==> src/rtl/core_dbg_ctrl_if.sv <==
// ---------------------------------------------------------------------------
// core_dbg_ctrl_if
//   Command/response channel of the run-control debug controller.
//   Two independent valid/ready handshakes:
//     cmd_valid/cmd_ready : command offered by the debugger, op + argument
//     rsp_valid/rsp_ready : one response per command, code + last retired PC
//   Modports:
//     master : the debugger side (drives commands, consumes responses)
//     slave  : the controller side (accepts commands, produces responses)
// ---------------------------------------------------------------------------
interface core_dbg_ctrl_if;
    logic        cmd_valid;
    logic        cmd_ready;
    logic [1:0]  cmd_op;     // 0=HALT, 1=RESUME, 2=STEP, 3=RUN_TO_PC
    logic [31:0] cmd_arg;    // STEP: retire count, RUN_TO_PC: breakpoint PC
    logic        rsp_valid;
    logic        rsp_ready;
    logic [1:0]  rsp_code;   // 0=HALTED, 1=RUNNING, 2=ERR
    logic [31:0] rsp_data;   // last retired PC

    modport master (
        output cmd_valid, cmd_op, cmd_arg, rsp_ready,
        input  cmd_ready, rsp_valid, rsp_code, rsp_data
    );

    modport slave (
        input  cmd_valid, cmd_op, cmd_arg, rsp_ready,
        output cmd_ready, rsp_valid, rsp_code, rsp_data
    );
endinterface

==> src/rtl/core_dbg_ctrl.sv <==
// ---------------------------------------------------------------------------
// core_dbg_ctrl
//   Run-control debug controller for the pipelined rv32i core. Accepts
//   HALT / RESUME / STEP / RUN_TO_PC commands, gates the core through a
//   registered stall line, watches WB-stage retirements and returns exactly
//   one response (resulting state + last retired PC) per command.
//
// Ports:
//   clk, rst_n     core clock, asynchronous active-low reset
//   dbg            command/response channel (core_dbg_ctrl_if.slave)
//   retire_valid   one instruction retired at WB this cycle
//   retire_pc      PC of the retiring instruction
//   core_stall     registered stall; high in HALTED and RESP
//   halted         controller is in the HALTED state
//   cycle_count    number of unstalled cycles, wraps at 2^cnt_width
// ---------------------------------------------------------------------------
module core_dbg_ctrl #(
    parameter bit start_halted = 1'b0,
    parameter int cnt_width    = 32
) (
    input  logic                 clk,
    input  logic                 rst_n,
    core_dbg_ctrl_if.slave       dbg,
    input  logic                 retire_valid,
    input  logic [31:0]          retire_pc,
    output logic                 core_stall,
    output logic                 halted,
    output logic [cnt_width-1:0] cycle_count
);

    typedef enum logic [2:0] {
        ST_RUN,
        ST_HALTED,
        ST_STEPPING,
        ST_RUN_TO_PC,
        ST_RESP
    } state_t;

    typedef enum logic [1:0] {
        OP_HALT      = 2'd0,
        OP_RESUME    = 2'd1,
        OP_STEP      = 2'd2,
        OP_RUN_TO_PC = 2'd3
    } op_t;

    localparam logic [1:0] RSP_HALTED  = 2'd0;
    localparam logic [1:0] RSP_RUNNING = 2'd1;
    localparam logic [1:0] RSP_ERR     = 2'd2;

    localparam state_t               RESET_STATE = start_halted ? ST_HALTED : ST_RUN;
    localparam logic [cnt_width-1:0] CNT_ONE     = cnt_width'(1);

    state_t               state, state_n;
    op_t                  cmd_op_e;
    logic                 cmd_fire;
    logic                 rsp_enter;
    logic [1:0]           rsp_code_n;
    logic                 step_load;
    logic                 bp_load;
    logic [cnt_width-1:0] step_rem;
    logic [cnt_width-1:0] step_arg;
    logic [31:0]          bp;
    logic [31:0]          last_pc;
    logic                 rsp_valid_q;
    logic [1:0]           rsp_code_q;
    logic [31:0]          rsp_data_q;

    assign cmd_op_e      = op_t'(dbg.cmd_op);
    assign dbg.cmd_ready = (state != ST_RESP);
    assign cmd_fire      = dbg.cmd_valid && dbg.cmd_ready;
    assign step_arg      = dbg.cmd_arg[cnt_width-1:0];

    assign dbg.rsp_valid = rsp_valid_q;
    assign dbg.rsp_code  = rsp_code_q;
    assign dbg.rsp_data  = rsp_data_q;
    assign halted        = (state == ST_HALTED);

    // NOTE: every signal written here gets a default first, so no path
    // through the case statement can leave one unassigned and infer a latch.
    always_comb begin
        state_n    = state;
        rsp_enter  = 1'b0;
        rsp_code_n = rsp_code_q;
        step_load  = 1'b0;
        bp_load    = 1'b0;

        unique case (state)
            ST_HALTED: begin
                if (cmd_fire) begin
                    unique case (cmd_op_e)
                        OP_HALT: begin
                            rsp_enter  = 1'b1;
                            rsp_code_n = RSP_HALTED;
                        end
                        OP_RESUME: begin
                            rsp_enter  = 1'b1;
                            rsp_code_n = RSP_RUNNING;
                        end
                        OP_STEP: begin
                            state_n   = ST_STEPPING;
                            step_load = 1'b1;
                        end
                        OP_RUN_TO_PC: begin
                            state_n = ST_RUN_TO_PC;
                            bp_load = 1'b1;
                        end
                    endcase
                end
            end

            ST_RUN: begin
                if (cmd_fire) begin
                    rsp_enter  = 1'b1;
                    rsp_code_n = (cmd_op_e == OP_HALT) ? RSP_HALTED : RSP_ERR;
                end
            end

            ST_STEPPING, ST_RUN_TO_PC: begin
                // A command always aborts; if it collides with the completing
                // retire the command's code wins and only one response leaves.
                if (cmd_fire) begin
                    rsp_enter  = 1'b1;
                    rsp_code_n = (cmd_op_e == OP_HALT) ? RSP_HALTED : RSP_ERR;
                end else if (retire_valid &&
                             ((state == ST_STEPPING)  ? (step_rem == CNT_ONE)
                                                      : (retire_pc == bp))) begin
                    rsp_enter  = 1'b1;
                    rsp_code_n = RSP_HALTED;
                end
            end

            ST_RESP: begin
                if (dbg.rsp_ready) begin
                    state_n = (rsp_code_q == RSP_RUNNING) ? ST_RUN : ST_HALTED;
                end
            end

            default: state_n = RESET_STATE;
        endcase

        if (rsp_enter) begin
            state_n = ST_RESP;
        end
    end

    // core_stall follows the next state so it is registered yet lines up
    // with the state register: it rises the cycle after the causing command.
    // NOTE: sequential state uses non-blocking assignments so every register
    // samples pre-edge values regardless of process evaluation order.
    always_ff @(posedge clk or negedge rst_n) begin
        if (!rst_n) begin
            state      <= RESET_STATE;
            core_stall <= start_halted;
        end else begin
            state      <= state_n;
            core_stall <= (state_n == ST_HALTED) || (state_n == ST_RESP);
        end
    end

    always_ff @(posedge clk or negedge rst_n) begin
        if (!rst_n) begin
            last_pc     <= '0;
            cycle_count <= '0;
            step_rem    <= '0;
            bp          <= '0;
            rsp_valid_q <= 1'b0;
            rsp_code_q  <= RSP_HALTED;
            rsp_data_q  <= '0;
        end else begin
            if (retire_valid) begin
                last_pc <= retire_pc;
            end

            if (!core_stall) begin
                cycle_count <= cycle_count + CNT_ONE;
            end

            if (step_load) begin
                step_rem <= (step_arg == '0) ? CNT_ONE : step_arg;
            end else if ((state == ST_STEPPING) && retire_valid && (step_rem != '0)) begin
                step_rem <= step_rem - CNT_ONE;
            end

            if (bp_load) begin
                bp <= dbg.cmd_arg;
            end

            // The response carries last_pc including a retire in the same
            // cycle, so a completing STEP/RUN_TO_PC reports that retire's PC.
            if (rsp_enter) begin
                rsp_valid_q <= 1'b1;
                rsp_code_q  <= rsp_code_n;
                rsp_data_q  <= retire_valid ? retire_pc : last_pc;
            end else if ((state == ST_RESP) && dbg.rsp_ready) begin
                rsp_valid_q <= 1'b0;
            end
        end
    end

endmodule
==> src/flat_wrapper.sv <==
// flat-port wrapper written by rule: the top's interface ports become plain ports
module core_dbg_ctrl_flat 
#(
    parameter bit start_halted = 1'b0,
    parameter int cnt_width    = 32
)
  (clk, rst_n, retire_valid, retire_pc, core_stall, halted, cycle_count, dbg_cmd_valid, dbg_cmd_op, dbg_cmd_arg, dbg_rsp_ready, dbg_cmd_ready, dbg_rsp_valid, dbg_rsp_code, dbg_rsp_data);
  core_dbg_ctrl_if dbg_i ();
  input  logic clk;
  input  logic rst_n;
  input  logic retire_valid;
  input  logic [31:0] retire_pc;
  output logic core_stall;
  output logic halted;
  output logic [cnt_width-1:0] cycle_count;
  input wire logic [$bits(dbg_i.cmd_valid)-1:0] dbg_cmd_valid;
  input wire logic [$bits(dbg_i.cmd_op)-1:0] dbg_cmd_op;
  input wire logic [$bits(dbg_i.cmd_arg)-1:0] dbg_cmd_arg;
  input wire logic [$bits(dbg_i.rsp_ready)-1:0] dbg_rsp_ready;
  output wire logic [$bits(dbg_i.cmd_ready)-1:0] dbg_cmd_ready;
  output wire logic [$bits(dbg_i.rsp_valid)-1:0] dbg_rsp_valid;
  output wire logic [$bits(dbg_i.rsp_code)-1:0] dbg_rsp_code;
  output wire logic [$bits(dbg_i.rsp_data)-1:0] dbg_rsp_data;
  assign dbg_i.cmd_valid = dbg_cmd_valid;
  assign dbg_i.cmd_op = dbg_cmd_op;
  assign dbg_i.cmd_arg = dbg_cmd_arg;
  assign dbg_i.rsp_ready = dbg_rsp_ready;
  assign dbg_cmd_ready = dbg_i.cmd_ready;
  assign dbg_rsp_valid = dbg_i.rsp_valid;
  assign dbg_rsp_code = dbg_i.rsp_code;
  assign dbg_rsp_data = dbg_i.rsp_data;
  core_dbg_ctrl #(.start_halted(start_halted), .cnt_width(cnt_width)) u_core (.clk(clk), .rst_n(rst_n), .dbg(dbg_i), .retire_valid(retire_valid), .retire_pc(retire_pc), .core_stall(core_stall), .halted(halted), .cycle_count(cycle_count));
endmodule
==> config.mk <==
export PLATFORM = ihp-sg13g2
export DESIGN_NAME = core_dbg_ctrl_flat
export DESIGN_NICKNAME = d
export VERILOG_FILES = /design/src/rtl/core_dbg_ctrl_if.sv /design/src/rtl/core_dbg_ctrl.sv /design/src/flat_wrapper.sv
export SDC_FILE = /design/constraint.sdc
export NUM_CORES = 1
export LEC_CHECK = 0
export BUFFER_PORTS_ARGS = -buffer_cell sg13g2_buf_2
export CORE_ASPECT_RATIO = 0.9
export CORE_MARGIN = 25
export CORE_UTILIZATION = 40
export CTS_CLUSTER_SIZE = 4
export DETAILED_ROUTE_END_ITERATION = 6
export MAX_ROUTING_LAYER = Metal4
export PLACE_DENSITY = 0.62
export SYNTH_ARGS = -nofsm -noshare
export SYNTH_HDL_FRONTEND = slang
export SYNTH_SLANG_ARGS = --single-unit
==> constraint.sdc <==
create_clock -name clk -period 1.66 [get_ports clk]
set_clock_uncertainty 0.05 [all_clocks]
set_input_delay 0.332 -clock clk [delete_from_list [all_inputs] [get_ports clk]]
set_output_delay 0.332 -clock clk [all_outputs]
set_load 0.01 [all_outputs]
=== Word level (Yosys, flattened, before mapping) ===
Cells that the tools add are included.

* Output and inout bits: 70
* Register bits: 167
* Logic and storage cells: 77

* Muxes and demuxes: 32
* Reductions and logical operators: 17
* $add $sub $neg: 2
* Equality and inequality tests: 17

{| class="wikitable"
|+ Operators with widths
! operator !! number
|-
| $mux 32 || 4
|-
| $add 32x1->32 const B || 1
|-
| $eq 32x1->1 const B || 1
|-
| $eq 32x32->1 || 1
|-
| $logic_not 32->1 || 1
|-
| $reduce_bool 32->1 || 1
|-
| $sub 32x1->32 const B || 1
|-
| $mux 1 || 15
|-
| $mux 2 || 5
|-
| $mux 3 || 3
|-
| $pmux 3 s3 || 1
|-
| $eq 3x1->1 const B || 2
|-
| $eq 3x2->1 const B || 2
|-
| $eq 3x3->1 const B || 2
|-
| $ne 3x1->1 const B || 2
|-
| $pmux 2 s3 || 1
|-
| $pmux 3 s2 || 1
|-
| $reduce_and 6->1 || 1
|-
| $logic_and 1x1->1 || 5
|-
| $eq 2x1->1 const B || 2
|-
| $eq 2x2->1 const B || 2
|-
| $ne 2x1->1 const B || 2
|-
| $pmux 2 s2 || 1
|-
| $reduce_bool 2->1 || 2
|-
| 8 further kinds || 9
|}

=== Depth between registers and ports, before layout ===
* Depth in word-level cells: 9
* Mapped depth: 10
* Gate-level depth less buffers: 6

=== Worst setup path before layout ===
Ideal clock, no wire load.

* Path kind: register to register
* Start: reg u_core.cycle_count[0]
* End: reg u_core.cycle_count[17]
* Arrival: 1.399 ns
* Cell stages (with the launch flop): 10
* Setup slack: 0.088 ns
* Setup time: 0.123 ns
* Path buffers: 3
* Clock period less this slack: 1.572 ns
* Data required time: 1.487 ns
* Cells stage by stage: dfrbpq_1 -> nand3b_1 -> buf_4 -> nor4_2 -> and3_1 -> buf_1 -> and4_1 -> buf_2 -> nand4_1 -> xnor2_1

* Longest elaborated chain between the ends: 1

{| class="wikitable"
|+ RTL lines
! item !! RTL line !! text
|-
| start: declaration || core_dbg_ctrl.sv:28 || <nowiki>output logic [cnt_width-1:0] cycle_count</nowiki>
|-
| start signal: assignment || core_dbg_ctrl.sv:175 || <nowiki>cycle_count <= cycle_count + CNT_ONE;</nowiki>
|-
| $add 32x1->32 || core_dbg_ctrl.sv:175 ||
|}

Every way passes these cells.
A chain may end at the register's enable or synchronous reset.

=== Worst setup path after layout ===
* Start: reg u_core.step_rem[10]
* End: reg u_core.rsp_data_q[22] (netlist: u_core.dbg.rsp_data[22])

* Longest elaborated chain between the ends: 6

{| class="wikitable"
|+ RTL lines
! item !! RTL line !! text
|-
| start: declaration || core_dbg_ctrl.sv:60 || <nowiki>logic [cnt_width-1:0] step_rem;</nowiki>
|-
| start signal: assignment || core_dbg_ctrl.sv:179 || <nowiki>step_rem <= (step_arg == '0) ? CNT_ONE : step_arg;</nowiki>
|-
| start signal: assignment || core_dbg_ctrl.sv:181 || <nowiki>step_rem <= step_rem - CNT_ONE;</nowiki>
|-
| $eq 32x1->1 || core_dbg_ctrl.sv:125 || <nowiki>((state == ST_STEPPING) ? (step_rem == CNT_ONE)</nowiki>
|-
| $mux 1 || core_dbg_ctrl.sv:125 ||
|-
| $logic_and 1x1->1 || core_dbg_ctrl.sv:124 || <nowiki>end else if (retire_valid &&</nowiki>
|-
| $mux 1 || core_dbg_ctrl.sv:124 ||
|-
| $mux 1 || core_dbg_ctrl.sv:121 || <nowiki>if (cmd_fire) begin</nowiki>
|-
| $pmux 1 s3 || core_dbg_ctrl.sv:87 || <nowiki>unique case (state)</nowiki>
|-
| end signal: assignment || core_dbg_ctrl.sv:193 || <nowiki>rsp_data_q <= retire_valid ? retire_pc : last_pc;</nowiki>
|-
| end: declaration || core_dbg_ctrl.sv:66 || <nowiki>logic [31:0] rsp_data_q;</nowiki>
|}

Every way passes these cells.

==> metrics list <==
- Result of the run: finished with violations
* Failing checks: fanout limit
- Setup violations remaining at the end of the flow were counted as 0.
- The tree is rooted in a buf_8.
- First-pass GRT wire length: 46500 um
- For this run, the top clock speed supported by timing is approximately 640 MHz.
- Relative to the synthesized area, the layout overhead comes to 25.7%.
- In the synthesized netlist, the number of instances is 650.
- Deepest level of the CTS H-tree: 5
- Post-detailed-route DRC marker count: 0
- Of the available clock period, the critical path in the final layout requires 0.939.
* Netlist Area Pre-Place: between 10000 and 15000 um^2
- The number of different library cells used by synthesis comes to 30.
- Worst R2R End: u_core.dbg.rsp_data[22]$_DFFE_PN0P_
- Switching portion of total power: 0.212
- Maximum vdd drop: between 0.02 and 0.03 V
- Cell with the largest stage delay on the worst path: and4_1
- Starting density of the core: 0.409
* P per Cell Area: around 840 nW/um^2
- Of all nets on the critical path, the largest fanout is 5.
- Quantity of I/O buffers inserted on ports: 140
- Synthesis produced a netlist with a net count of around 700.
- The signal on the critical path passes through or3_1, nor4_2, and4_1, a22oi_1, nand2_1, buf_4, buf_8, mux2_1.
- Buffers inserted to repair hold after CTS numbered 0.
- Hold Slack: about 0.11 ns
- Via density: between 6 and 7
- The largest single stage delay on the critical path is ~0.21 ns.
- The share of total power dissipated in combinational logic is 0.180.
- Cell class contributing the biggest share of worst-path delay: simple AND/OR/NAND/NOR gates
- For this run, the number of standard cells in the final layout without fillers is 920.
* Drt total wl: roughly 31000 um
* Antenna violations before repair: 0
* Max transition margin: 0.880
* Warning count from the yosys run: 1
* Worst Setup SP: u_core.step_rem[10]$_DFFE_PN0P_
* All-layer global routing usage: 0.102
- The flow inserted 0 tap cells.
* Critical Setup Path Class: reg -> reg
- Of the total power, registers draw 0.536.
- From left edge to right edge, the die measures roughly 250 um.
- Starting DRT DRC Count: about 250
* Clock latency of the later-clocked register in the worst-skew pair: 0.37 ns
* Count of final max-slew check failures: 0
- Cell internal power was estimated by the tool at between 0.01 and 0.015 W.
- The routed layout has 5736 vias.
- The worst hold path begins at dbg_cmd_arg[21].
- The initialized floorplan defines 46 standard-cell rows.
* Clock transition at the registers of the reported paths: about 0.03 ns
- Across all register-to-register paths, the minimum setup slack is a little over 0.1 ns.
- Number of top-level pins: 141
- Seq cells post-synth: ~170
- Area inside the core boundary: ~34000 um^2
- The routed design could run at a clock period as short as ~1.6 ns.
- Buffers & Inverters on Critical Path: 2
- Data arrives at the worst endpoint at around 1.8 ns.
- Number of clock sinks seen by CTS: 167
* Nature of the critical path startpoint: flop
* Fin. Hold Viols: 0
- Unrepaired setup endpoints after global routing: false
- In the final layout, the share of cells above drive strength 1 is 0.243.
* Hold-critical path endpoint: u_core.step_rem[21]$_DFFE_PN0P_
- The tool flagged a number of max-cap violations equal to 0.
- Measured on the finished design, the core utilization comes to 0.513.
* Tightest Pin Transition: ~0.30 ns
* Portion of the post-synthesis area used by sequential elements: 0.587
- The die covers roughly 56000 um^2.
- In this run the power spent charging and discharging nets is roughly 0.0031 W.
- Share of total power in the clock network: 0.284
- TritonCTS built the clock tree.
* Remaining global-route overflow: 0
- Nets: 986
- Detailed-routing iteration count for the pre-antenna-repair pass: 4
- The worst register-to-register path has a depth of 8.
* Placed instance count: around 860
* Leakage power total: 1170 nW
- Largest net degree at the start of global routing: 17
- The worst hold path was traced through 3 stages.
- Crit path required time: about 1.9 ns
- Hold Crit Class: in -> reg
- The startpoint identified for the worst register-to-register timing path is u_core.step_rem[10]$_DFFE_PN0P_.
- Diodes inserted: 0
- Die boundary height: approximately 230 um
- After legalization and detailed placement, the total HPWL measured ~25000 um.
- Setup TNS Final: 0 ns
- Sum of internal, switching and leakage power: between 0.01 and 0.015 W
* Via count of the first global-routing pass: 6244
- Averaged over all synthesized cells, the footprint is around 21 um^2.
- Average wire per cell in the routed design: 34.2 um
- Maximum buffer depth of the clock tree: 3
- Global placement routability congestion: about 0.7
* Kind of capture point of the worst setup path: flop
- Count of antenna-violating nets left after detailed routing: 0
- Counting the buffers created by CTS gives 49.
- The number of max-fanout violations in the final report was 1.
## placed cells by master (no fill, tap or decap), drive strengths merged, types with 6 or more instances in the layout
cell type	Yosys	final
dfrbpq	167	167
and3	6	6
and2	6	6
mux2	101	101
xor2	11	11
nand3	15	15
nand2	47	47
nor3	18	18
or2	7	7
buf	32	295
nor2b	7	7
nand3b	6	6
xnor2	67	67
o21ai	25	25
nand2b	7	7
nor2	29	29
nor4	31	31
inv	16	23
nand4	19	19
a21oi	14	14
## routing by layer
layer,routed length (um),part of all wire,vias to the layer above,track usage
Metal1,-,-,2962,-
Metal2,16200,0.52,2670,0.174
Metal3,14600,0.46,104,0.123
Metal4,667,0.021,0,0.00209
Metal5,0,0,-,-
## worst max path at each step
stage | endpoint | slack [ns] | cells past startpoint
floorplan | u_core.cycle_count[17]$_DFFE_PN0N_ | 0.09 | 9
global placement | u_core.dbg.rsp_data[20]$_DFFE_PN0P_ | -0.04 | 9
detailed placement | u_core.dbg.rsp_data[22]$_DFFE_PN0P_ | -0.05 | 9
CTS | u_core.step_rem[1]$_DFFE_PN0P_ | 0.05 | 6
global route | u_core.step_rem[30]$_DFFE_PN0P_ | 0.008 | 7
finish | u_core.dbg.rsp_data[22]$_DFFE_PN0P_ | 0.10 | 8
## kinds of logic (layout without fill, tap and decap cells)
| group | Yosys count | after routing | synth area share |
|---|---|---|---|
| compound gates | 47 | 47 | 0.0322 |
| xor+xnor | 78 | 78 | 0.0812 |
| flops | 167 | 167 | 0.587 |
| simple gates | 209 | 209 | 0.144 |
| mux | 101 | 101 | 0.131 |
| buf+inv | 48 | 318 | 0.0250 |
## layout make-up
class                   instances  area (um^2)
multi-input cells             435         5460
clock buffers                  49         1500
clock inverters                 7         38.1
fillers                      1860        16600
inverters                      16         87.1
flip-flops and latches        167         8180
repair buffers                246         2260
## Yosys cell counts
| master | instances | area, um^2 |
|---|---|---|
| and4_1 | 5 | 72.6 |
| xnor2_1 | 67 | 973 |
| a22oi_1 | 5 | 54.2 |
| and2_1 | 6 | 54.4 |
| xor2_1 | 11 | 160 |
| nand2_1 | 47 | 341 |
| and3_1 | 6 | 76.2 |
| nor2_2 | 1 | 10.9 |
| mux2_1 | 101 | 1830 |
| buf_2 | 4 | 36.3 |
| nand3b_1 | 6 | 76.2 |
| nor3_1 | 18 | 163 |
| or3_1 | 3 | 38.1 |
| nand2b_1 | 7 | 63.5 |
| a21o_1 | 1 | 12.7 |
| nand3_1 | 15 | 136 |
| a221oi_1 | 2 | 29.0 |
| a21oi_1 | 14 | 127 |
| nor4_1 | 26 | 283 |
| o21ai_1 | 25 | 227 |
| or4_1 | 3 | 43.5 |
| buf_4 | 3 | 43.5 |
| dfrbpq_1 | 167 | 8180 |
| nor2b_1 | 7 | 63.5 |
| nand4_1 | 19 | 207 |
| buf_1 | 25 | 181 |
| or2_1 | 7 | 63.5 |
| inv_1 | 16 | 87.1 |
| nor2_1 | 28 | 203 |
| nor4_2 | 5 | 109 |
## per-stage QoR
stage / instance area (um^2) / setup slack [ns]
after floorplan: 13900 / 0.0879
after global placement: 15900 / -0.0425
after detailed placement: 15900 / -0.0481
after CTS: 17500 / 0.0463
after global routing: 17500 / 0.00811
final: 17500 / 0.101
## power groups by stage
stage                     Clock (W)  Combinational [W]  Sequential, W
after global placement            0            0.00262        0.00791
after global routing        0.00441            0.00292        0.00803
after floorplan                   0            0.00148        0.00788
after detailed placement          0            0.00267        0.00796
final                       0.00419            0.00266        0.00792
after CTS                   0.00423            0.00269        0.00792
## worst min-delay path, stage by stage
cell and delay, ns:
buf_2 0.08, nand2_1 0.04, o21ai_1 0.04
## flip-flops by register name (all words and copies together), names as in the netlist
| signal | cells |
|---|---|
| u_core.cycle_count | 32 |
| u_core.bp | 32 |
| u_core.dbg.rsp_data | 32 |
| u_core.last_pc | 32 |
| u_core.state | 3 |
| u_core.core_stall | 1 |
| u_core.dbg.rsp_code | 2 |
| u_core.step_rem | 32 |
| u_core.dbg.rsp_valid | 1 |
## what timing repair did
action                                  4_1_cts  5_1_grt
setup buffers                                 0        2
endpoints found under the setup margin        0       39
gates resized for setup                       0        5
Note: power is estimated with default switching activity, not from simulation.
